This run uses the IHP SG13G2 PDK with a modified .lib file. The gates' delay, capacitance and power values were changed, so the results differ from those of the original IHP SG13G2. The other PDK files (.lef, .gds, wire RC) are unchanged.

--- src/rtl/nibble_serial_adder.sv ---
// Wide adder front end: streams WIDTH-bit operands nibble by nibble,
// LSB first, through an external 4-bit ripple adder.
module nibble_serial_adder #(
  parameter int WIDTH = 16
) (
  input  logic             clk,
  input  logic             rst,
  input  logic             in_valid,
  output logic             in_ready,
  input  logic [WIDTH-1:0] in_a,
  input  logic [WIDTH-1:0] in_b,
  input  logic             in_cin,
  output logic             out_valid,
  input  logic             out_ready,
  output logic [WIDTH-1:0] out_sum,
  output logic             out_cout,
  output logic [3:0]       add_a,
  output logic [3:0]       add_b,
  output logic             add_cin,
  input  logic [3:0]       add_sum,
  input  logic             add_cout
);

  localparam int NCHUNK = WIDTH / 4;
  localparam int IW = (NCHUNK > 1) ? $clog2(NCHUNK) : 1;

  typedef enum logic [1:0] {
    IDLE = 2'd0,
    RUN  = 2'd1,
    DONE = 2'd2
  } state_t;

  state_t           state_q, state_d;
  logic [IW-1:0]    idx_q, idx_d;
  logic             carry_q, carry_d;
  logic [WIDTH-1:0] a_q, a_d;
  logic [WIDTH-1:0] b_q, b_d;
  logic [WIDTH-1:0] sum_q, sum_d;
  logic [3:0]       a_nib, b_nib;
  logic             last;

  assign last = (idx_q == IW'(NCHUNK - 1));

  // Select the current nibble of each operand register.
  always_comb begin
    a_nib = '0;
    b_nib = '0;
    for (int i = 0; i < NCHUNK; i++) begin
      if (idx_q == IW'(i)) begin
        a_nib = a_q[4*i +: 4];
        b_nib = b_q[4*i +: 4];
      end
    end
  end

  always_comb begin
    state_d   = state_q;
    idx_d     = idx_q;
    carry_d   = carry_q;
    a_d       = a_q;
    b_d       = b_q;
    sum_d     = sum_q;
    in_ready  = 1'b0;
    out_valid = 1'b0;
    add_a     = '0;
    add_b     = '0;
    add_cin   = 1'b0;
    unique case (state_q)
      IDLE: begin
        in_ready = 1'b1;
        if (in_valid) begin
          a_d     = in_a;
          b_d     = in_b;
          carry_d = in_cin;
          idx_d   = '0;
          state_d = RUN;
        end
      end
      RUN: begin
        add_a   = a_nib;
        add_b   = b_nib;
        add_cin = carry_q;
        carry_d = add_cout;
        for (int i = 0; i < NCHUNK; i++) begin
          if (idx_q == IW'(i)) begin
            sum_d[4*i +: 4] = add_sum;
          end
        end
        if (last) begin
          idx_d   = '0;
          state_d = DONE;
        end else begin
          idx_d = idx_q + IW'(1);
        end
      end
      DONE: begin
        out_valid = 1'b1;
        if (out_ready) begin
          state_d = IDLE;
        end
      end
      default: state_d = IDLE;
    endcase
  end

  always_ff @(posedge clk) begin
    if (rst) begin
      state_q <= IDLE;
      idx_q   <= '0;
      carry_q <= 1'b0;
      a_q     <= '0;
      b_q     <= '0;
      sum_q   <= '0;
    end else begin
      state_q <= state_d;
      idx_q   <= idx_d;
      carry_q <= carry_d;
      a_q     <= a_d;
      b_q     <= b_d;
      sum_q   <= sum_d;
    end
  end

  assign out_sum  = sum_q;
  assign out_cout = carry_q;

endmodule
--- config.mk ---
export PLATFORM = ihp-sg13g2
export DESIGN_NAME = nibble_serial_adder
export DESIGN_NICKNAME = d
export VERILOG_FILES = /design/src/rtl/nibble_serial_adder.sv
export SDC_FILE = /design/constraint.sdc
export NUM_CORES = 1
export LEC_CHECK = 0
export ABC_AREA = 1
export ABC_CLOCK_PERIOD_IN_PS = 800
export BUFFER_PORTS_ARGS = -buffer_cell sg13g2_buf_2
export CAP_MARGIN = 20
export CORE_MARGIN = 35
export CORE_UTILIZATION = 50
export CTS_BUF_LIST = sg13g2_buf_4 sg13g2_buf_8
export CTS_CLUSTER_DIAMETER = 120
export DETAILED_ROUTE_END_ITERATION = 12
export LIB_FILES = /design/modified/sg13g2_stdcell_typ_1p20V_25C.lib
export PLACE_DENSITY = 0.84
export SYNTH_ARGS = -nofsm -noshare
export SYNTH_HDL_FRONTEND = slang
export SYNTH_SLANG_ARGS = --single-unit
--- constraint.sdc ---
create_clock -name clk -period 0.8 [get_ports clk]
set_input_delay 0.16 -clock clk [delete_from_list [all_inputs] [get_ports clk]]
set_output_delay 0.16 -clock clk [all_outputs]
set_load 0.02 [all_outputs]
--- ihp-sg13g2_excerpts/config.mk ---
# Excerpt of ihp-sg13g2/config.mk
# A value set with ?= is a default, which the design's own settings replace.
export DONT_USE_CELLS += \
sg13g2_lgcp_1 \
sg13g2_sighold \
sg13g2_slgcp_1 \
sg13g2_dfrbp_2
export CORE_MARGIN ?= 17.5
export PLACE_DENSITY ?= 0.65
export MIN_ROUTING_LAYER    ?= Metal2
export MAX_ROUTING_LAYER    ?= Metal5
--- ihp-sg13g2_excerpts/tech.lef ---
# Excerpt of ihp-sg13g2/lef/sg13g2_tech.lef
LAYER Metal2
  TYPE ROUTING ;
  DIRECTION VERTICAL ;
  PITCH 0.48 ;
  WIDTH 0.20 ;
END Metal2
LAYER Metal3
  TYPE ROUTING ;
  DIRECTION HORIZONTAL ;
  PITCH 0.42 ;
  WIDTH 0.20 ;
END Metal3
LAYER Metal4
  TYPE ROUTING ;
  DIRECTION VERTICAL ;
  PITCH 0.48 ;
  WIDTH 0.20 ;
END Metal4
LAYER Metal5
  TYPE ROUTING ;
  DIRECTION HORIZONTAL ;
  PITCH 0.42 ;
  WIDTH 0.20 ;
END Metal5
# Excerpt of ihp-sg13g2/lef/sg13g2_stdcell.lef
SITE CoreSite
  CLASS CORE ;
  SIZE 0.48 BY 3.78 ;
END CoreSite
--- ihp-sg13g2_excerpts/setRC.tcl ---
# Excerpt of ihp-sg13g2/setRC.tcl
# Resistance in kohm and capacitance in pF, per um of wire. Final timing uses extracted values instead.
set_layer_rc -layer Metal2 -resistance 2.53519E-03 -capacitance 1.69121E-04
set_layer_rc -layer Metal3 -resistance 1.54329E-03 -capacitance 1.82832E-04
set_layer_rc -layer Metal4 -resistance 6.31424E-04 -capacitance 1.66454E-04
set_layer_rc -layer Metal5 -resistance 6.84051E-04 -capacitance 8.57431E-05
set_wire_rc -signal -resistance 2.07259E-03 -capacitance 1.73072E-04
set_wire_rc -clock -resistance 2.48603E-03 -capacitance 1.44812E-04
--- ihp-sg13g2_excerpts/modified/cells.lib ---
/* Modified .lib (not the original IHP SG13G2 values) */
/* An excerpt, not the whole library; the values are the modified ones that the flow read. Cells:
   for some kinds of gate, the type with the most instances after synthesis of run 1. Some cells of
   the worst setup path after layout of run 1 are included. Some of that path's arcs have their
   delay table, with only the index points near the path's slews and loads. The other tables are
   samples, cut to their first index points. Everything else is left out. */
/* /design/modified/sg13g2_stdcell_typ_1p20V_25C.lib (modified) */
library (sg13g2_stdcell_typ_1p20V_25C) {
  delay_model : table_lookup;
  capacitive_load_unit (1,pf);
  leakage_power_unit : "1pW";
  time_unit : "1ns";
  voltage_unit : "1V";
  nom_voltage : 1.2;
  power_lut_template (POWER_7x7ds1) {
    variable_1 : input_transition_time;
    variable_2 : total_output_net_capacitance;
  }
  lu_table_template (TIMING_DELAY_7x7ds1) {
    variable_1 : input_net_transition;
    variable_2 : total_output_net_capacitance;
  }
  power_lut_template (passive_POWER_7x1ds1) {
    variable_1 : input_transition_time;
  }
  cell (sg13g2_a21oi_1) {
    area : 9.072;
    cell_leakage_power : 67.5414;
    pin (Y) {
      direction : "output";
      function : "!((A1*A2)+B1)";
      timing () {
        related_pin : "A1";
        timing_sense : negative_unate;
        timing_type : combinational;
        cell_rise (TIMING_DELAY_7x7ds1) {
          index_1 ("0.0186, 0.0966");
          index_2 ("0.001, 0.0234");
          values ( \
            "0.0314298, 0.119731", \
            "0.048674, 0.141479" \
          );
        }
      }
    }
    pin (A1) {
      direction : "input";
      capacitance : 0.00328517;
      rise_capacitance : 0.00325465;
      fall_capacitance : 0.00331569;
    }
    pin (A2) {
      direction : "input";
      capacitance : 0.00332394;
      rise_capacitance : 0.00337444;
      fall_capacitance : 0.00327344;
    }
    pin (B1) {
      direction : "input";
      capacitance : 0.00313734;
      rise_capacitance : 0.00321419;
      fall_capacitance : 0.00306049;
    }
  }
  cell (sg13g2_and2_1) {
    area : 9.072;
    cell_leakage_power : 71.5572;
    pin (X) {
      direction : "output";
      function : "(A*B)";
      timing () {
        related_pin : "B";
        timing_sense : positive_unate;
        timing_type : combinational;
        cell_rise (TIMING_DELAY_7x7ds1) {
          index_1 ("0.0186, 0.0966");
          index_2 ("0.0234, 0.039");
          values ( \
            "0.0684564, 0.0898155", \
            "0.0839929, 0.105379" \
          );
        }
      }
    }
    pin (A) {
      direction : "input";
      capacitance : 0.00216118;
      rise_capacitance : 0.00216271;
      fall_capacitance : 0.00215963;
    }
    pin (B) {
      direction : "input";
      capacitance : 0.0021557;
      rise_capacitance : 0.00220107;
      fall_capacitance : 0.00211033;
    }
  }
  cell (sg13g2_buf_1) {
    area : 7.2576;
    pin (X) {
      direction : "output";
      function : "A";
      timing () {
        related_pin : "A";
        timing_sense : positive_unate;
        timing_type : combinational;
        cell_rise (TIMING_DELAY_7x7ds1) {
          index_1 ("0.0186, 0.0966, 0.174");
          index_2 ("0.001, 0.0234");
          values ( \
            "0.0313116, 0.0726485", \
            "0.0522738, 0.0940136", \
            "0.0653864, 0.107591" \
          );
        }
      }
    }
    pin (A) {
      direction : "input";
      capacitance : 0.00219549;
      rise_capacitance : 0.00222395;
      fall_capacitance : 0.00216703;
    }
  }
  cell (sg13g2_buf_8) {
    area : 23.5872;
    cell_leakage_power : 588.787;
    pin (X) {
      direction : "output";
      function : "A";
    }
    pin (A) {
      direction : "input";
      capacitance : 0.00830881;
      rise_capacitance : 0.00844758;
      fall_capacitance : 0.00817004;
    }
  }
  cell (sg13g2_dfrbpq_1) {
    area : 48.9888;
    cell_leakage_power : 301.204;
    pin (Q) {
      direction : "output";
      function : "IQ";
      timing () {
        related_pin : "CLK";
        timing_sense : non_unate;
        timing_type : rising_edge;
        cell_rise (TIMING_DELAY_7x7ds1) {
          index_1 ("0.0186, 0.0966, 0.174");
          index_2 ("0.0234, 0.039");
          values ( \
            "0.11964, 0.143031", \
            "0.140239, 0.163692", \
            "0.154035, 0.177482" \
          );
        }
      }
    }
    pin (CLK) {
      direction : "input";
      capacitance : 0.0025758;
      rise_capacitance : 0.0027615;
      fall_capacitance : 0.00235916;
      internal_power () {
        rise_power (passive_POWER_7x1ds1) {
          index_1 ("0.0186, 0.0966, 0.174");
          values ( \
            "0.0174539, 0.0168436, 0.0168853" \
          );
        }
      }
    }
    pin (D) {
      direction : "input";
      capacitance : 0.00132025;
      rise_capacitance : 0.00131086;
      fall_capacitance : 0.00132964;
    }
    pin (RESET_B) {
      direction : "input";
      capacitance : 0.00473059;
      rise_capacitance : 0.00473983;
      fall_capacitance : 0.00472289;
    }
    ff (IQ,IQN) {
      clear : "RESET_B'";
      clocked_on : "CLK";
      next_state : "D";
    }
  }
  cell (sg13g2_inv_1) {
    area : 5.4432;
    cell_leakage_power : 29.6115;
    pin (Y) {
      direction : "output";
      function : "!(A)";
      timing () {
        related_pin : "A";
        timing_sense : negative_unate;
        timing_type : combinational;
        cell_rise (TIMING_DELAY_7x7ds1) {
          index_1 ("0.0186, 0.0966");
          index_2 ("0.001, 0.0234, 0.039");
          values ( \
            "0.0189195, 0.0781051, 0.117886", \
            "0.0366467, 0.117189, 0.158555" \
          );
        }
      }
    }
    pin (A) {
      direction : "input";
      capacitance : 0.00295347;
      rise_capacitance : 0.00300678;
      fall_capacitance : 0.00290018;
    }
  }
  cell (sg13g2_nand2_1) {
    area : 7.2576;
    cell_leakage_power : 40.6228;
    pin (Y) {
      direction : "output";
      function : "!(A*B)";
      timing () {
        related_pin : "A";
        timing_sense : negative_unate;
        timing_type : combinational;
        cell_rise (TIMING_DELAY_7x7ds1) {
          index_1 ("0.0186, 0.0966");
          index_2 ("0.001, 0.0234");
          values ( \
            "0.0143123, 0.054722", \
            "0.0275345, 0.0815932" \
          );
        }
      }
      internal_power () {
        related_pin : "B";
        rise_power (POWER_7x7ds1) {
          index_1 ("0.0186, 0.0966, 0.174");
          index_2 ("0.001, 0.0234");
          values ( \
            "0.00287722, 0.00309485", \
            "0.00265221, 0.00289405", \
            "0.00282381, 0.0028031" \
          );
        }
      }
    }
    pin (A) {
      direction : "input";
      capacitance : 0.00242418;
      rise_capacitance : 0.00245922;
      fall_capacitance : 0.00238914;
    }
    pin (B) {
      direction : "input";
      capacitance : 0.00250162;
      rise_capacitance : 0.00260067;
      fall_capacitance : 0.00240257;
    }
  }
  cell (sg13g2_nor2_1) {
    area : 7.2576;
    cell_leakage_power : 72.9727;
    pin (Y) {
      direction : "output";
      function : "!(A+B)";
      timing () {
        related_pin : "B";
        timing_sense : negative_unate;
        timing_type : combinational;
        cell_rise (TIMING_DELAY_7x7ds1) {
          index_1 ("0.0186, 0.0966");
          index_2 ("0.001, 0.0234");
          values ( \
            "0.0212662, 0.10073", \
            "0.034991, 0.121913" \
          );
        }
      }
      internal_power () {
        related_pin : "B";
        rise_power (POWER_7x7ds1) {
          index_1 ("0.0186, 0.0966");
          index_2 ("0.001, 0.0234, 0.039");
          values ( \
            "0.00201821, 0.00239569, 0.00239796", \
            "0.00194284, 0.00216684, 0.00219893" \
          );
        }
      }
    }
    pin (A) {
      direction : "input";
      capacitance : 0.00331434;
      rise_capacitance : 0.00328328;
      fall_capacitance : 0.00334541;
    }
    pin (B) {
      direction : "input";
      capacitance : 0.00318178;
      rise_capacitance : 0.00326212;
      fall_capacitance : 0.00310142;
    }
  }
  cell (sg13g2_o21ai_1) {
    area : 9.072;
    cell_leakage_power : 115.242;
    pin (Y) {
      direction : "output";
      function : "!((A1+A2)*B1)";
      timing () {
        related_pin : "A1";
        timing_sense : negative_unate;
        timing_type : combinational;
        cell_rise (TIMING_DELAY_7x7ds1) {
          index_1 ("0.0186, 0.0966, 0.174");
          index_2 ("0.001, 0.0234");
          values ( \
            "0.0401049, 0.134176", \
            "0.057209, 0.153619", \
            "0.0683304, 0.170259" \
          );
        }
      }
    }
    pin (A1) {
      direction : "input";
      capacitance : 0.00320297;
      rise_capacitance : 0.00329097;
      fall_capacitance : 0.00311497;
    }
    pin (A2) {
      direction : "input";
      capacitance : 0.00317357;
      rise_capacitance : 0.00335116;
      fall_capacitance : 0.00299598;
    }
    pin (B1) {
      direction : "input";
      capacitance : 0.00304915;
      rise_capacitance : 0.00313464;
      fall_capacitance : 0.00296366;
    }
  }
  cell (sg13g2_tiehi) {
    area : 7.2576;
    cell_leakage_power : 36.001;
    pin (L_HI) {
      direction : "output";
      function : "1";
    }
  }
}
Results with the modified .lib:
Word level (Yosys, flattened, before mapping)
Cells that the tools add are included.
W data, S select, Z words.
{"block": "word_totals", "output_inout_bits": 28, "regBits": 53, "inputBits": 42}
{"block": "op_classes", "n_reduce_logical": 10, "n_mux": 22, "n_addsub": 1, "n_eq_ne": 8}
{"op": "$mux W4", "n": 10}
{"op": "$reduce_and A2 Y1", "n": 6}
{"op": "$mux W2", "n": 5}
{"op": "$eq A2 B2 Y1 const B", "n": 3}
{"op": "$ne A2 B2 Y1 const B", "n": 3}
{"op": "$pmux W2 S3", "n": 1}
{"op": "$eq A2 B1 Y1 const B", "n": 2}
{"op": "$logic_not A2 Y1", "n": 2}
{"op": "$mux W1", "n": 4}
{"op": "$pmux W2 S2", "n": 1}
{"op": "$reduce_and A3 Y1", "n": 1}
{"op": "$add A2 B1 Y2 const B", "n": 1}
{"op": "$pmux W1 S2", "n": 1}
{"op": "$reduce_bool A2 Y1", "n": 1}

Longest topological paths before layout
Gate-level depths: netlist of run 1.
{"block": "logic_depth", "depth_word": 6, "depth_mapped": 7, "mapped_depth_nobuf": 6}

Worst setup path before layout of run 1
Ideal clock, no wire load.
{"block": "synth_timing", "path_kind": "register to output", "from": "register idx_q[1]", "to": "output port add_a[0]", "setup_slack_ps": 241, "stages_incl_launch_ff": 7, "t_arrival_ps": 399, "required_time_ps": 640, "cell_sequence": "dfrbpq_1 inv_4 nor2_1 nand2_1 nand2_1 nor2_1 nor2_1"}
{"block": "synth_via", "elab_chain_len": 6, "elab_cells_between_ends": 9, "cone_classes": "3 x eq/ne; 5 x mux; 1 x reduce/logical"}
{"element": "from (decl)", "line_no": "34", "text": "logic [IW-1:0] idx_q, idx_d;"}
{"element": "from (signal assigned)", "line_no": "116", "text": "idx_q <= idx_d;"}
{"element": "$logic_not A2 Y1", "line_no": "49", "text": "if (idx_q == IW'(i)) begin"}
{"element": "$mux W4 (3 in series)", "line_no": "49"}
{"element": "$mux W4 (*)", "line_no": "49"}
{"element": "$mux W4 (*)", "line_no": "68", "text": "unique case (state_q)"}
{"element": "to (decl)", "line_no": "17", "text": "output logic [3:0] add_a,"}
Mark *: on every way between the ends. The rest lies on a longest branch, timed or not.

Final worst setup path of run 1
{"block": "layout_timing", "from": "register idx_q[0]", "to": "output port add_b[3]"}
{"block": "layout_via", "elab_chain_len": 6, "elab_cells_between_ends": 9, "cone_classes": "3 x eq/ne; 5 x mux; 1 x reduce/logical"}
{"element": "$logic_not A2 Y1", "line_no": "49"}
{"element": "$mux W4 (3 in series)", "line_no": "49"}
{"element": "$mux W4 (*)", "line_no": "49"}
{"element": "$mux W4 (*)", "line_no": "68"}
{"element": "to (decl)", "line_no": "18", "text": "output logic [3:0] add_b,"}
Marks and branches as above.

The excerpt's cells in the synthesized netlist of run 1
{"lib_cell": "nor2_1", "n": 100, "total_area_um2": 725.8}
{"lib_cell": "nand2_1", "n": 86, "total_area_um2": 624.2}
{"lib_cell": "dfrbpq_1", "n": 53, "total_area_um2": 2596.4}
{"lib_cell": "o21ai_1", "n": 33, "total_area_um2": 299.4}
{"lib_cell": "buf_8", "n": 7, "total_area_um2": 165.1}
{"lib_cell": "inv_1", "n": 7, "total_area_um2": 38.1}
{"lib_cell": "buf_1", "n": 6, "total_area_um2": 43.5}
{"lib_cell": "a21oi_1", "n": 2, "total_area_um2": 18.1}
{"lib_cell": "and2_1", "n": 1, "total_area_um2": 9.1}
{"lib_cell": "tiehi", "n": 1, "total_area_um2": 7.3}
{"lib_cell": "other types (11)", "n": 49, "total_area_um2": 636.9}
{"lib_cell": "all cells", "n": 345, "total_area_um2": 5163.8}

Cell delays on the worst setup path of the routed design of run 1
Extracted parasitics: loads include the wires, and delays are computed at the effective capacitance, not at the whole load.
{"block": "layout_launch", "path_kind": "register to output", "launch_clock_arrival_ns": 0.1343}
{"lib_cell": "dfrbpq_1", "arc": "CLK -> Q", "edges": "rise -> rise", "input_wire_delay_ns": 0.0000, "input_transition_ns": 0.0282, "fanout": 5, "output_load_pF": 0.0245, "cell_delay_ns": 0.1235, "out_arrival_ns": 0.2578}
{"lib_cell": "and2_1", "arc": "B -> X", "edges": "rise -> rise", "input_wire_delay_ns": 0.0005, "input_transition_ns": 0.0569, "fanout": 7, "output_load_pF": 0.0325, "cell_delay_ns": 0.0883, "out_arrival_ns": 0.3466}
{"lib_cell": "buf_1", "arc": "A -> X", "edges": "rise -> rise", "input_wire_delay_ns": 0.0002, "input_transition_ns": 0.0682, "fanout": 4, "output_load_pF": 0.0143, "cell_delay_ns": 0.0692, "out_arrival_ns": 0.4159}
{"lib_cell": "nand2_1", "arc": "A -> Y", "edges": "rise -> fall", "input_wire_delay_ns": 0.0002, "input_transition_ns": 0.0421, "fanout": 1, "output_load_pF": 0.0036, "cell_delay_ns": 0.0307, "out_arrival_ns": 0.4468}
{"lib_cell": "nand2_1", "arc": "A -> Y", "edges": "fall -> rise", "input_wire_delay_ns": 0.0000, "input_transition_ns": 0.0229, "fanout": 1, "output_load_pF": 0.0038, "cell_delay_ns": 0.0202, "out_arrival_ns": 0.4671}
{"lib_cell": "nor2_1", "arc": "A -> Y", "edges": "rise -> fall", "input_wire_delay_ns": 0.0000, "input_transition_ns": 0.0180, "fanout": 1, "output_load_pF": 0.0044, "cell_delay_ns": 0.0196, "out_arrival_ns": 0.4867}
{"lib_cell": "nor2_1", "arc": "B -> Y", "edges": "fall -> rise", "input_wire_delay_ns": 0.0000, "input_transition_ns": 0.0142, "fanout": 1, "output_load_pF": 0.0036, "cell_delay_ns": 0.0295, "out_arrival_ns": 0.5163}
{"lib_cell": "buf_2", "arc": "A -> X", "edges": "rise -> rise", "input_wire_delay_ns": 0.0000, "input_transition_ns": 0.0301, "fanout": 1, "output_load_pF": 0.0259, "cell_delay_ns": 0.0625, "out_arrival_ns": 0.5788}
{"block": "layout_path_end", "t_arrival_ns": 0.5794, "required_time_ns": 0.6400, "setup_slack_ns": 0.0606}

Results with the modified .lib:
==> flow_summary_export.csv, run 1 <==
group,metric,value,unit
status,status,"finished, final reports clean",
clock_network,numCtsBuffers,9,
worst_setup_path,path_buf_inv,2,
global_route,grt_pass1_wl,16.6,mm
synthesis,postSynthCellCount,345,
clock_network,clock_latency,140,ps
global_route,grt_pass1_vias,2561,
sta,finalMaxSlewViolations,0,
layout,nets,530,
sta,fmax,1350,MHz
min_path,hold_path_class,"primary input to flop",
placed_design,io_buffer_count,69,
synthesis,yosysWarnings,1,
power_and_ir_drop,p_leak,167,nW
synthesis,ys_seq_area_frac,0.503,
placed_design,placed_cell_area,6030,µm²
worst_setup_path,cp-end-kind,"primary output",
worst_setup_path,cpPeakStageDelay,120,ps
routing,first_pass_iters,4,
layout,syn2layout_area_growth,19.7,%
routing,vias,2435,
synthesis,netlist.area_leader.share,0.503,
worst_setup_path,worstPathMaxFanout,7,
sta,period_share,0.924,
clock_network,cts_root_buf,"buf_4",
worst_setup_path,cp_cell_sequence,"and2_1 > buf_1 > nand2_1 > nand2_1 > nor2_1 > nor2_1 > buf_2",
synthesis,ys_top_cells_by_area,"dfrbpq_1, nor2_1, nand2_1",
layout,ff_latch_area,2600,µm²
layout,fillers,569,
worst_setup_path,critical_path_required,640,ps
die,design.portCount,70,
sta,rsz0062_at_grt,"no",
worst_setup_path,critPathSlowestCell,"dfrbpq_1",
clock_network,postCtsSetupBuffers,0,
sta,tightest_slew,127,ps
worst_setup_path,startpoint_type,"flop",
die,row_count,26,
clock_network,cts_buffer_depth,2,
synthesis,synth_top_area_cell,"dfrbpq_1",
routing,wl_per_cell,22.4,µm
global_route,grt_use_total,0.0507,
routing,drt_iter0_drc,120,
sta,period_needed,739,ps
sta,whs,107,ps
worst_setup_path,rrSetupSlack,210,ps
die,die_area,29500,µm²
power_and_ir_drop,peakVddDrop,0.0100,V
die,nWellTaps,0,
die,core,9950,µm²
job,max-cap-violations,0,
synthesis,synth-seq-cells,53,
sta,maxSlewHeadroom,0.949,
sta,finalSetupViolations,0,
sta,fin_worst_skew,3.54,ps
worst_setup_path,critPathKind,"flop to primary output",
routing,dr_wl_metal4,195,µm
sta,drv_fanout,0,
power_and_ir_drop,powerDensity,1260,nW/µm²
global_route,antenna_found_initial,0,
clock_network,cts_tree,"done",
synthesis,synth_cell_types,21,
die,initial_core_util,0.519,
die,die_h,172,µm
placed_design,gp_congestion,0.528,
synthesis,postSynthAreaPerCell,15.0,µm²
clock_network,path_clk_slew,30,ps
layout,drive_gt1_frac,0.243,
worst_setup_path,critPathArrivalTime,580,ps
routing,antenna_left,0,
routing,vias_per_cell,4.98,
clock_network,htree_levels,3,
global_route,overflow,0,
sta,final.setup.tns,0,ps
routing,metal3_length,4.66,mm
synthesis,syn_area,5160,µm²
routing,wl_metal2,6.11,mm
layout,multiInputGateArea,2100,µm²
layout,finish.instance_area,6180,µm²
global_route,grt_max_degree,9,
routing,drcViolationCount,0,
sta,final_hold_viol_count,0,
die,dieWidth,172,µm
routing,wl,11.0,mm
clock_network,cts.sinks,53,
worst_setup_path,cpLargestDelayFamily,"simple AND/OR/NAND/NOR gates",
placed_design,dpl.hpwl,9.18,mm
layout,diodes,0,
## worst register-to-register path, stage delays in order (launching register included)
cell and delay, ps:
dfrbpq_1 110, nor2_2 40, nand2_2 90, buf_4 80, buf_1 100, o21ai_1 80, nor2_1 20
## layout by cell type (no fill, tap or decap)
cell	n
nor2_1	100
nand2_1	86
buf_2	76
tiehi	53
dfrbpq_1	52
o21ai_1	33
nor2_2	26
buf_1	20
inv_1	10
buf_4	10
nand3_1	9
inv_4	2
nand2_2	2
a21oi_1	2
nor3_1	2
and2_1	1
inv_2	1
inv_16	1
nand2b_1	1
nor2b_1	1
dfrbpq_2	1
## registers in the layout, summed over array words and instances (netlist names)
| register | cells |
|---|---|
| b_q | 16 |
| out_cout | 1 |
| idx_q | 2 |
| a_q | 16 |
| state_q | 2 |
| out_sum | 16 |
## metal layers
layer / part of all wire / global-route usage / vias up
Metal3: 0.43 / 0.0771 / 34
Metal2: 0.56 / 0.131 / 1054
Metal1: - / - / 1347
Metal5: 0 / 0 / -
Metal4: 0.018 / 0.000457 / 0
## metrics by stage
stage               instances  setup slack (ps)  power, mW   util
finish                    489              60.6       7.79  0.621
floorplan                 397               241       6.68      -
CTS                       489              25.6       7.81  0.620
global placement          477               175       6.83  0.606
detailed placement        477               163       6.86  0.606
global route              489              2.70       7.98  0.621
## cells in the mapped netlist
master    instances
nor2_1          100
and2_1            1
inv_4             2
nand2_2           2
nand2_1          86
tiehi             1
inv_1             7
nor2b_1           1
nor3_1            2
o21ai_1          33
nand2b_1          1
inv_16            1
nor2_2           26
buf_4             1
dfrbpq_1         53
inv_2             1
a21oi_1           2
buf_8             7
buf_1             6
nand3_1           9
buf_16            3
## kinds of logic after synthesis
kind of cell           share of synthesized area
DFF                                        0.503
buffers and inverters                     0.0892
and+or+nand+nor                            0.345
other                                    0.00141
AOI/OAI and AO/OA                         0.0615
## report_power, final
group          switching [mW]  total [mW]  internal (mW)
registers              0.0789        6.11           6.03
clock network           0.544       0.970          0.426
logic                   0.414       0.705          0.291
## layout make-up
| type | count | area share |
|---|---|---|
| sequential | 53 | 0.420 |
| multi-input combinational | 263 | 0.340 |
| timing repair buffer | 97 | 0.137 |
| tie | 53 | 0.0622 |
| clock buffer | 9 | 0.0211 |
| inverter | 11 | 0.0164 |
| clock inverter | 3 | 0.00264 |
## repair_timing
action / in CTS / in global routing
hold buffers: 0 / 0
gates resized for setup: 0 / 3
setup endpoints to repair: 0 / 6
## final timing paths
path / startpoint / cells after the start / endpoint
hold reg to reg: b_q[13] / 2 / b_q[13]
setup / recovery: idx_q[0] / 7 / add_b[3]
hold / removal: rst / 2 / state_q[0]
setup reg to reg: state_q[1] / 6 / a_q[6]
Note: power is estimated with default switching activity, not from simulation.
==> run 2, diff against run 1 <==
CORE_ASPECT_RATIO = 0.5   (was not set)
Results with the modified .lib:
==> flow_summary_export.csv, run 2 (synthesized netlist as in run 1, its figures left out) <==
group,metric,value,unit
clock_network,path_clk_slew,20,ps
worst_setup_path,reg2regPathDepth,6,
worst_setup_path,critPathArrivalTime,570,ps
placed_design,io_buffer_count,69,
min_path,hold_path_class,"primary input to flop",
sta,tightest_slew,168,ps
routing,wl_per_cell,22.4,µm
global_route,grt_max_degree,9,
sta,maxSlewHeadroom,0.933,
die,core,9770,µm²
layout,layout_commonest_cell,"nor2_1",
routing,wl,10.9,mm
clock_network,cts_tree,"done",
power_and_ir_drop,p_leak,161,nW
die,nWellTaps,0,
min_path,min_to,"state_q[1]",
die,row_count,18,
clock_network,cts_root_buf,"buf_8",
layout,multiInputGateArea,2100,µm²
worst_setup_path,rrSetupSlack,170,ps
global_route,grt_pass1_vias,2465,
layout,syn2layout_area_growth,20.6,%
worst_setup_path,cp_cell_sequence,"and2_2 > buf_1 > nand2_1 > nand2_1 > nor2_1 > nor2_1 > buf_2",
worst_setup_path,r2r_end,"a_q[13]",
die,die_h,142,µm
min_path,worstHoldStart,"rst",
routing,antenna_left,0,
global_route,antenna_found_initial,0,
die,dieWidth,214,µm
clock_network,cts_hold_buf,0,
layout,utilization,0.638,
worst_setup_path,critPathKind,"flop to primary output",
layout,most-common-layout-cells,"nor2_1, nand2_1, buf_2",
clock_network,cts.sinks,53,
clock_network,postCtsSetupBuffers,0,
worst_setup_path,startpoint_type,"flop",
status,status,"finished, final reports clean",
sta,finalSetupViolations,0,
die,initial_core_util,0.529,
layout,diodes,0,
sta,fin_worst_skew,1.05,ps
global_route,grt_use_total,0.0475,
placed_design,gp_congestion,0.527,
routing,vias_per_cell,4.77,
layout,drive_gt1_frac,0.243,
min_path,min_path_cells,2,
worst_setup_path,regToRegStartpoint,"state_q[0]",
worst_setup_path,critPathSlowestCell,"dfrbpq_1",
worst_setup_path,cp-end-kind,"primary output",
clock_network,numCtsBuffers,9,
layout,fillers,540,
sta,drv_fanout,0,
job,max-cap-violations,0,
sta,final_hold_viol_count,0,
power_and_ir_drop,peakVddDrop,0.0149,V
power_and_ir_drop,powerDensity,1330,nW/µm²
placed_design,dpl.hpwl,8.88,mm
clock_network,cts_buffer_depth,2,
die,design.portCount,70,
clock_network,htree_levels,3,
global_route,overflow,0,
die,die_area,30300,µm²
sta,final.setup.tns,0,ps
worst_setup_path,critical_path_required,640,ps
routing,first_pass_iters,4,
layout,nets,526,
layout,ff_latch_area,2600,µm²
sta,period_share,0.912,
routing,drt_iter0_drc,96,
global_route,grt_pass1_wl,16.0,mm
sta,period_needed,730,ps
sta,fmax,1370,MHz
worst_setup_path,worstPathMaxFanout,6,
worst_setup_path,cpPeakStageDelay,130,ps
sta,finalMaxSlewViolations,0,
routing,vias,2315,
routing,drcViolationCount,0,
clock_network,clock_latency,100,ps
sta,rsz0062_at_grt,"no",
run 2: changes by cell type in the layout (fill, tap and decap cells not counted), sizes merged:
cell  change
buf       -4
run 2: metrics by stage:
step	cell area (µm²)	total power [mW]	setup WS, ps	hold slack, ps	instances
after global routing	6230	8.47	3.47	137	485
after floorplan	5540	6.68	241	151	397
final	6230	8.27	70.1	141	485
after global placement	5990	6.82	150	156	473
after CTS	6220	8.31	22.9	134	485
after detailed placement	5990	6.85	136	158	473
run 2: final cells by class:
cell class | count | area share
Sequential cell | 53 | 0.417
Multi-Input combinational cell | 263 | 0.338
Timing Repair Buffer | 93 | 0.130
Tie cell | 53 | 0.0618
Clock buffer | 9 | 0.0341
Inverter | 11 | 0.0163
Clock inverter | 3 | 0.00262
run 2: worst max-delay path by stage:
stage / start / endpoint / slack, ps / cells past startpoint
2_1_floorplan: idx_q[1] / add_a[0] / 240 / 6
3_3_place_gp: idx_q[0] / add_b[3] / 150 / 7
3_5_place_dp: in_valid / a_q[13] / 140 / 6
4_1_cts: idx_q[0] / add_b[3] / 20 / 7
5_1_grt: idx_q[1] / add_a[2] / 3 / 7
6_report: idx_q[1] / add_b[3] / 70 / 7
run 2: timing repair:
item / CTS / global route
gates resized for setup: 0 / 3
hold endpoints to repair: 0 / 0
setup endpoints to repair: 0 / 8
run 2: critical path: cells and delay by family (launching register included):
kind                   cells  cell delay (ps)
buffers and inverters      2              140
and+or+nand+nor            5              190
DFF                        1              130
run 2: power by group:
group | internal (mW) | switching, mW
logic | 0.283 | 0.413
clock network | 0.832 | 0.613
registers | 6.05 | 0.0794
total | 7.16 | 1.11
run 2: per-layer routing:
layer   global-route usage  wire length [µm]  vias to the layer above
Metal5                   0                 0                        -
Metal2               0.118              6130                      954
Metal1                   -                 -                     1338
Metal3              0.0757              4590                       23
Metal4             0.00101               136                        0
==> run 3, diff against run 2 <==
ABC_CLOCK_PERIOD_IN_PS = 900   (was 800)
CORE_UTILIZATION = 60   (was 50)
PLACE_DENSITY = 0.95   (was 0.84)
RECOVER_POWER = 25   (was not set)
clock period = 0.9 ns   (was 0.8 ns; I/O delays follow)
Results with the modified .lib:
==> flow_summary_export.csv, run 3 (synthesized netlist as in run 1, its figures left out) <==
group,metric,value,unit
status,status,"finished, final reports clean",
clock_network,cts_resized,0,
layout,fillers,405,
global_route,grt_max_degree,9,
sta,tightest_slew,281,ps
die,design.portCount,70,
worst_setup_path,critical_path_required,720,ps
clock_network,cts_hold_buf,0,
routing,antenna_left,0,
layout,drive_gt1_frac,0.198,
worst_setup_path,critPathSlowestCell,"dfrbpq_1",
routing,wl_per_cell,21.3,µm
clock_network,htree_levels,3,
power_and_ir_drop,powerDensity,1130,nW/µm²
worst_setup_path,cp-end-kind,"primary output",
power_and_ir_drop,total_power,6.88,mW
worst_setup_path,reg2regPathDepth,6,
die,dieWidth,201,µm
clock_network,numCtsBuffers,9,
layout,finish.instance_area,6090,µm²
die,core,7930,µm²
worst_setup_path,startpoint_type,"flop",
layout,ff_latch_area,2600,µm²
die,initial_core_util,0.652,
die,die_area,27300,µm²
sta,drv_fanout,0,
layout,utilization,0.769,
clock_network,cts_root_buf,"buf_4",
routing,vias_per_cell,4.87,
sta,fmax,1230,MHz
power_and_ir_drop,p_leak,90.8,nW
clock_network,clock_latency,140,ps
worst_setup_path,cpLargestDelayFamily,"simple AND/OR/NAND/NOR gates",
min_path,min_to,"idx_q[0]",
sta,period_share,0.901,
global_route,grt_use_total,0.0514,
global_route,grt_pass1_vias,2398,
power_and_ir_drop,peakVddDrop,0.0116,V
worst_setup_path,r2r_end,"b_q[4]",
placed_design,dpl.hpwl,8.62,mm
layout,diodes,0,
worst_setup_path,cpPeakStageDelay,130,ps
sta,finalMaxSlewViolations,0,
min_path,worstHoldStart,"rst",
clock_network,path_clk_slew,30,ps
die,row_count,16,
clock_network,cts.sinks,53,
layout,multiInputGateArea,2100,µm²
clock_network,postCtsSetupBuffers,0,
layout,most-common-layout-cells,"nor2_1, nand2_1, buf_2",
worst_setup_path,regToRegStartpoint,"state_q[1]",
job,max-cap-violations,0,
worst_setup_path,cp_cell_sequence,"and2_1 > buf_1 > nand2_1 > nand2_1 > nor2_1 > nor2_1 > buf_2",
worst_setup_path,rrSetupSlack,160,ps
sta,period_needed,811,ps
clock_network,cts_tree,"done",
global_route,antenna_found_initial,0,
routing,drcViolationCount,0,
layout,nets,525,
routing,vias,2358,
worst_setup_path,critPathKind,"flop to primary output",
placed_design,gp_congestion,0.521,
min_path,hold_path_class,"primary input to flop",
sta,finalSetupViolations,0,
worst_setup_path,path_buf_inv,2,
routing,first_pass_iters,4,
placed_design,io_buffer_count,69,
sta,final_hold_viol_count,0,
die,die_h,136,µm
global_route,overflow,0,
routing,drt_iter0_drc,96,
layout,layout_commonest_cell,"nor2_1",
layout,syn2layout_area_growth,18.0,%
sta,final.setup.tns,0,ps
die,nWellTaps,0,
routing,wl,10.3,mm
worst_setup_path,critPathArrivalTime,630,ps
worst_setup_path,worstPathMaxFanout,6,
placed_design,placed_cell_area,5980,µm²
clock_network,cts_buffer_depth,2,
sta,maxSlewHeadroom,0.888,
global_route,grt_pass1_wl,15.6,mm
sta,rsz0062_at_grt,"no",
min_path,min_path_cells,2,
sta,fin_worst_skew,2.81,ps
[run 3: layer usage]
| metal | share of wire | track usage | up-vias | routed length, µm |
|---|---|---|---|---|
| Metal1 | - | - | 1335 | - |
| Metal2 | 0.53 | 0.124 | 991 | 5480 |
| Metal3 | 0.45 | 0.0859 | 32 | 4660 |
| Metal4 | 0.018 | 0 | 0 | 187 |
| Metal5 | 0 | 0 | - | 0 |
[run 3: how the worst max path moves through the flow]
stage                     startpoint  cells past startpoint        to
after floorplan             idx_q[1]                      6  add_a[0]
after global placement      idx_q[1]                      7  add_a[1]
after detailed placement    idx_q[1]                      7  add_a[2]
after CTS                   idx_q[1]                      7  add_a[0]
after global routing        idx_q[0]                      7  add_b[1]
final                       idx_q[0]                      7  add_b[1]
[run 3: final cells by class]
cell class,instances,area share
inverter,11,0.0167
sequential,53,0.426
multi-input combinational,263,0.344
clock inverter,3,0.00268
clock buffer,9,0.0214
timing repair buffer,92,0.126
tie,53,0.0631
[run 3: where the power goes]
part	total [mW]	internal (mW)	switching [mW]
logic	0.605	0.243	0.362
registers	5.43	5.36	0.0660
clock network	0.851	0.379	0.473
[run 3: per-stage QoR]
step | worst slack (ps) | hold slack [ps] | instances
after CTS | 34.6 | 122 | 484
after global routing | 30.6 | 120 | 484
after floorplan | 321 | 151 | 397
after global placement | 214 | 156 | 472
final | 88.8 | 134 | 484
after detailed placement | 186 | 156 | 472
